<file path="src/rtl/fetch_unit.sv">
`default_nettype none
// ============================================================================
// Module      : fetch_unit
// Description : Instruction fetch stage with a 2-entry prefetch FIFO and
//               branch redirect; optional FETCH_PERF_EN adds perf counters.
// Revision    : 1.0 - initial release
// ============================================================================
module fetch_unit #(
    parameter int             AW       = 16,
    parameter int             DW       = 16,
    parameter logic [AW-1:0]  RESET_PC = 16'h0000
) (
    input  logic          clock_50_b7a,
    input  logic          cpu_reset_n,
    output logic          mem_req,
    output logic [AW-1:0] mem_addr,
    input  logic          mem_ack,
    input  logic [DW-1:0] mem_rdata,
    input  logic          redirect,
    input  logic [AW-1:0] redirect_pc,
    input  logic          halt,
    output logic          ir_valid,
    output logic [DW-1:0] ir_data,
    output logic [AW-1:0] ir_pc,
    input  logic          ir_ready
`ifdef FETCH_PERF_EN
    ,
    output logic [31:0]   perf_starve_cnt,
    output logic [15:0]   perf_flush_cnt
`endif
);

    typedef enum logic [1:0] {
        S_IDLE  = 2'd0,
        S_REQ   = 2'd1,
        S_DRAIN = 2'd2
    } state_t;

    state_t        r_state;
    state_t        w_state_n;
    logic [AW-1:0] r_fetch_pc;
    logic [AW-1:0] w_fetch_pc_n;
    logic [1:0]    r_count;
    logic [1:0]    w_count_n;
    logic          r_rptr;
    logic          r_wptr;
    logic [DW-1:0] r_fifo_data [2];
    logic [AW-1:0] r_fifo_pc   [2];
    logic [DW-1:0] r_ir_data;
    logic [AW-1:0] r_ir_pc;
    logic          r_mem_req;
    logic [AW-1:0] r_mem_addr;
    logic          w_push;
    logic          w_pop;
    logic          w_issue;

    assign mem_req  = r_mem_req;
    assign mem_addr = r_mem_addr;
    assign ir_valid = (r_count != 2'd0);
    assign ir_data  = r_ir_data;
    assign ir_pc    = r_ir_pc;

    always_ff @(posedge clock_50_b7a or negedge cpu_reset_n) begin
        if (!cpu_reset_n) r_state <= S_IDLE;
        else              r_state <= w_state_n;
    end

    // Redirect outranks everything: it kills the push, the pop and any issue.
    always_comb begin
        w_state_n    = r_state;
        w_issue      = 1'b0;
        w_push       = (r_state == S_REQ) && mem_ack && !redirect;
        w_pop        = (r_count != 2'd0) && ir_ready && !redirect;
        w_count_n    = redirect ? 2'd0
                                : (r_count + {1'b0, w_push} - {1'b0, w_pop});
        w_fetch_pc_n = redirect ? redirect_pc
                                : (w_push ? (r_fetch_pc + 1'b1) : r_fetch_pc);
        case (r_state)
            S_IDLE: begin
                if (!halt && (r_count < 2'd2) && !redirect) begin
                    w_state_n = S_REQ;
                    w_issue   = 1'b1;
                end
            end
            S_REQ: begin
                if (mem_ack) begin
                    if (!redirect && !halt && (w_count_n < 2'd2)) begin
                        w_state_n = S_REQ;
                        w_issue   = 1'b1;
                    end else begin
                        w_state_n = S_IDLE;
                    end
                end else if (redirect) begin
                    w_state_n = S_DRAIN;
                end
            end
            S_DRAIN: begin
                if (mem_ack) w_state_n = S_IDLE;
            end
            default: w_state_n = S_IDLE;
        endcase
    end

    always_ff @(posedge clock_50_b7a or negedge cpu_reset_n) begin
        if (!cpu_reset_n) begin
            r_fetch_pc <= RESET_PC;
            r_count    <= 2'd0;
            r_rptr     <= 1'b0;
            r_wptr     <= 1'b0;
            r_mem_req  <= 1'b0;
            r_mem_addr <= RESET_PC;
            r_ir_data  <= '0;
            r_ir_pc    <= '0;
        end else begin
            r_fetch_pc <= w_fetch_pc_n;
            r_count    <= w_count_n;
            r_mem_req  <= (w_state_n != S_IDLE);
            if (w_issue) r_mem_addr <= w_fetch_pc_n;
            if (redirect) begin
                r_rptr <= 1'b0;
                r_wptr <= 1'b0;
            end else begin
                if (w_push) r_wptr <= ~r_wptr;
                if (w_pop)  r_rptr <= ~r_rptr;
                // Head register tracks the next head; it holds when the FIFO empties.
                if (w_pop && (r_count == 2'd2)) begin
                    r_ir_data <= r_fifo_data[~r_rptr];
                    r_ir_pc   <= r_fifo_pc[~r_rptr];
                end else if (w_push && ((r_count == 2'd0) || w_pop)) begin
                    r_ir_data <= mem_rdata;
                    r_ir_pc   <= r_fetch_pc;
                end
            end
        end
    end

    always_ff @(posedge clock_50_b7a) begin
        if (w_push) begin
            r_fifo_data[r_wptr] <= mem_rdata;
            r_fifo_pc[r_wptr]   <= r_fetch_pc;
        end
    end

`ifdef FETCH_PERF_EN
    logic [31:0] r_starve_cnt;
    logic [15:0] r_flush_cnt;

    always_ff @(posedge clock_50_b7a or negedge cpu_reset_n) begin
        if (!cpu_reset_n) begin
            r_starve_cnt <= 32'd0;
            r_flush_cnt  <= 16'd0;
        end else begin
            if (!ir_valid && !halt) r_starve_cnt <= r_starve_cnt + 32'd1;
            if (redirect)           r_flush_cnt  <= r_flush_cnt + 16'd1;
        end
    end

    assign perf_starve_cnt = r_starve_cnt;
    assign perf_flush_cnt  = r_flush_cnt;
`endif

endmodule
`default_nettype wire

</file>
<file path="config.mk">
export PLATFORM = asap7
export DESIGN_NAME = fetch_unit
export DESIGN_NICKNAME = d
export VERILOG_FILES = /design/src/rtl/fetch_unit.sv
export SDC_FILE = /design/constraint.sdc
export NUM_CORES = 1
export LEC_CHECK = 0
export BUFFER_PORTS_ARGS = -buffer_cell BUFx2_ASAP7_75t_R
export CORE_AREA = 1 1 12.1 23.3
export CORNER = TC
export DETAILED_ROUTE_END_ITERATION = 16
export DIE_AREA = 0 0 13.1 24.3
export PLACE_DENSITY = 0.57
export SLEW_MARGIN = 0
export SYNTH_ARGS = -nofsm -noshare
export SYNTH_HDL_FRONTEND = slang
export SYNTH_SLANG_ARGS = --single-unit
</file>
<file path="constraint.sdc">
# times in ps, capacitances in fF
create_clock -name clock_50_b7a -period 515 [get_ports clock_50_b7a]
set_clock_uncertainty 5 [all_clocks]
set_input_delay 0 -clock clock_50_b7a [delete_from_list [all_inputs] [get_ports clock_50_b7a]]
set_output_delay 0 -clock clock_50_b7a [all_outputs]
set_load 0.5 [all_outputs]
</file>
==> results.json <==
{
  "status": "finished, final reports clean",
  "fmax_ghz": 2.44,
  "ir_worst_vdd_mv": 4.50,
  "synth_area_leader_cell": "DFFASRHQNx1",
  "worst_r2r_path_depth": 7,
  "cpMaxStageDelayCell": "AND3x1",
  "portBuffers": 87,
  "syn_area_um2": 96.2,
  "arrival_ps": 475,
  "yosys.cell_types.count": 31,
  "chipHeight_um": 24.3,
  "cap_violations": 0,
  "drc": 0,
  "place_hpwl_um": 1370,
  "gp_congestion": 0.530,
  "clkLatencyLatePin_ps": 82,
  "path_depth": 7,
  "vias": 7068,
  "area_growth_syn_to_layout_pct": 30.5,
  "fillers": 1360,
  "critPathRequiredTime_ps": 581,
  "layout_min_cycle_time_ps": 410,
  "ys_seq_elements": 135,
  "grt_overflow": 0,
  "start_kind": "flip-flop",
  "regToRegStartpoint": "r_state[0]$_DFF_PN0_",
  "setup.worst_path.start": "r_state[0]$_DFF_PN0_",
  "crit_type": "reg -> reg",
  "ant_nets": 0,
  "place_area_um2": 107,
  "slew_viol_final": 0,
  "min-delay-start": "redirect_pc[1]",
  "whs_path_depth": 6,
  "finalNetCount": 1012,
  "path_cells": "INVx1, AND3x1, AND3x1, BUFx3, NOR2x1, AO21x1, BUFx2",
  "utilization_pct": 51.2,
  "synthCells": 698,
  "root_buffer": "BUFx8",
  "clock_sinks": 135,
  "multiInputGateArea_um2": 43.1,
  "via_per_inst": 6.14,
  "rows": 82,
  "die_x_um": 13.1,
  "cts_buffers": 17,
  "rsz0062_at_grt": "false",
  "drive_above_1_share_pct": 43.6,
  "cp_common_cell": "AND3x1",
  "power_leakage_nw": 102,
  "first_iter_violations": 160,
  "whs_endpoint": "r_fetch_pc[1]$_DFF_PN0_",
  "syn_avg_cell_area_um2": 0.138,
  "hold_viol_final": 0,
  "grt_pass1_wl_um": 3340,
  "wl_um": 2060,
  "grt.total_usage_pct": 8.24,
  "die_area_um2": 318,
  "placeableCoreArea_um2": 245,
  "clk_pin_slew_ps": 13,
  "drt_pass1_iterations": 4,
  "final-setup-viol-count": 0,
  "tightest_slew_ps": 229,
  "cp_slowest_stage_delay_ps": 95,
  "critPathMaxFanout": 19,
  "cts_tree": "done",
  "postCtsSetupBuffers": 0,
  "seq_area_frac_synth_pct": 47.4,
  "reg2reg_slack_ps": 105,
  "ioPinCount": 88,
  "synthTopCellsByArea": "DFFASRHQNx1 28%, DFFHQNx1 19%, AO21x1 8.2%",
  "hold_path_class": "in -> reg",
  "max-clock-path-buffers": 2,
  "power_density_nw_per_um2": 9980,
  "seqCellArea_um2": 45.6,
  "htreeDepth": 4,
  "crit_buf_inv": 3,
  "regToRegEndpoint": "r_fifo_data[1][9]$_DFFE_PP_",
  "yosysWarnings": 1,
  "crit_family": "simple AND/OR/NAND/NOR gates",
  "first_global_vias": 6853,
  "relSlewSlack_pct": 28.5,
  "final.setup.tns_ps": 0,
  "antenna_cells": 0,
  "finalInstanceArea_um2": 125,
  "whs_ps": 1.65,
  "routedWlPerCell_um": 1.79,
  "grt_max_degree": 49,
  "timing.final.crit_share_pct": 79.5,
  "yosysTopAreaCellShare_pct": 28.0,
  "start_util_pct": 39.2,
  "crit_path_end_kind": "flip-flop"
}
[timing repair]
item,4_1_cts,5_1_grt
hold buffers,138,3
gates resized for setup,0,0
hold endpoints to repair,102,3
[routing by layer]
metal | global-route usage (%) | routed length (µm) | share of wire, %
M5 | 2.26 | 58 | 2.8
M3 | 17.0 | 1060 | 52
M2 | 17.7 | 804 | 39
M4 | 3.26 | 134 | 6.5
M6 | 0 | 0 | 0
M7 | 0 | 0 | 0
[Yosys cell counts]
cell / count
BUFx3: 3
OR2x2: 18
AND4x1: 9
OAI21x1: 7
DFFASRHQNx1: 71
DFFHQNx1: 64
AND2x2: 43
INVx2: 1
INVx1: 79
NOR2x1: 22
OR3x2: 1
XOR2x2: 8
NAND2x1: 50
AND3x1: 31
TIEHIx1: 1
OR4x1: 8
XNOR2x2: 10
AO21x1: 90
OR3x1: 9
AOI21x1: 39
NOR3x1: 1
OA21x2: 43
OA211x2: 29
AO31x2: 3
INVx4: 1
AO222x2: 3
OR5x1: 5
NAND2x2: 1
AND5x1: 1
BUFx2: 45
BUFx6f: 2
[where the power goes]
part / internal [mW] / total [mW] / switching, mW
Clock: 0.307 / 0.456 / 0.148
Combinational: 0.175 / 0.292 / 0.117
Sequential: 0.439 / 0.504 / 0.0648
[worst register-to-register path, delay by kind of cell, from the launching register on]
kind | cells | stage delay, ps
DFF | 1 | 79
buffers and inverters | 3 | 122
AOI/OAI and AO/OA | 1 | 23
and+or+nand+nor | 3 | 169
[through the flow]
stage | setup WS [ps] | instances | total power [mW]
detailed placement | 137 | 978 | 0.776
global route | 93.7 | 1151 | 1.29
global placement | 140 | 978 | 0.774
finish | 105 | 1151 | 1.25
floorplan | 219 | 768 | 0.704
CTS | 112 | 1148 | 1.26
[cell usage in the layout, fill, tap and decap left out, types with 2 or more instances in the layout]
| master | netlist | routed |
|---|---|---|
| AO31x2 | 3 | 3 |
| NAND2x1 | 50 | 50 |
| XOR2x2 | 8 | 8 |
| AO222x2 | 3 | 3 |
| INVx3 | 0 | 2 |
| BUFx4f | 0 | 3 |
| TIEHIx1 | 1 | 71 |
| AND2x2 | 43 | 43 |
| OAI21x1 | 7 | 7 |
| AND4x1 | 9 | 9 |
| BUFx16f | 0 | 16 |
| AO21x1 | 90 | 90 |
| OA21x2 | 43 | 43 |
| OR4x1 | 8 | 8 |
| OR3x1 | 9 | 9 |
| BUFx3 | 3 | 9 |
| DFFASRHQNx1 | 71 | 71 |
| OR5x1 | 5 | 5 |
| AND3x1 | 31 | 31 |
| BUFx2 | 45 | 229 |
| INVx1 | 79 | 79 |
| BUFx24 | 0 | 3 |
| OA211x2 | 29 | 29 |
| AOI21x1 | 39 | 39 |
| INVx5 | 0 | 3 |
| OR2x2 | 18 | 18 |
| NOR2x1 | 22 | 22 |
| DFFHQNx1 | 64 | 64 |
| XNOR2x2 | 10 | 10 |
[state kept, by name (all words and copies together) (netlist names), 2 cells and up]
register / flops
r_count: 2
r_fifo_data: 32
r_fifo_pc: 32
mem_addr: 16
r_fetch_pc: 16
ir_data: 16
r_state: 2
ir_pc: 16
[worst max path at each step]
stage	slack, ps	endpoint
after floorplan	219	mem_addr[11]$_DFFE_PN0P_
after global placement	140	r_fifo_data[1][3]$_DFFE_PP_
after detailed placement	137	r_fifo_data[1][7]$_DFFE_PP_
after CTS	112	r_fifo_data[1][9]$_DFFE_PP_
after global routing	94	r_fifo_data[1][9]$_DFFE_PP_
final	105	r_fifo_data[1][9]$_DFFE_PP_
[cell type report]
cell class                 count  share of cell area (%)
sequential                   135                    36.3
multi-input combinational    431                    34.3
timing repair buffer         237                    13.9
clock buffer                  26                    5.86
tap                          164                    3.81
inverter                      81                    2.87
tie                           71                    2.47
clock inverter                 6                   0.453
[kinds of logic (layout without fill, tap and decap cells)]
group / count (synthesis) / in the layout / share of synthesized area [%]
AOI/OAI and AO/OA: 214 / 214 / 23.1
xor gates and xnor gates: 18 / 18 / 3.00
buffers and inverters: 131 / 350 / 7.73
DFF: 135 / 135 / 47.4
other: 1 / 71 / 0.0455
and+or+nand+nor: 199 / 199 / 18.7
No activity file was read; power rests on OpenSTA's default activity.
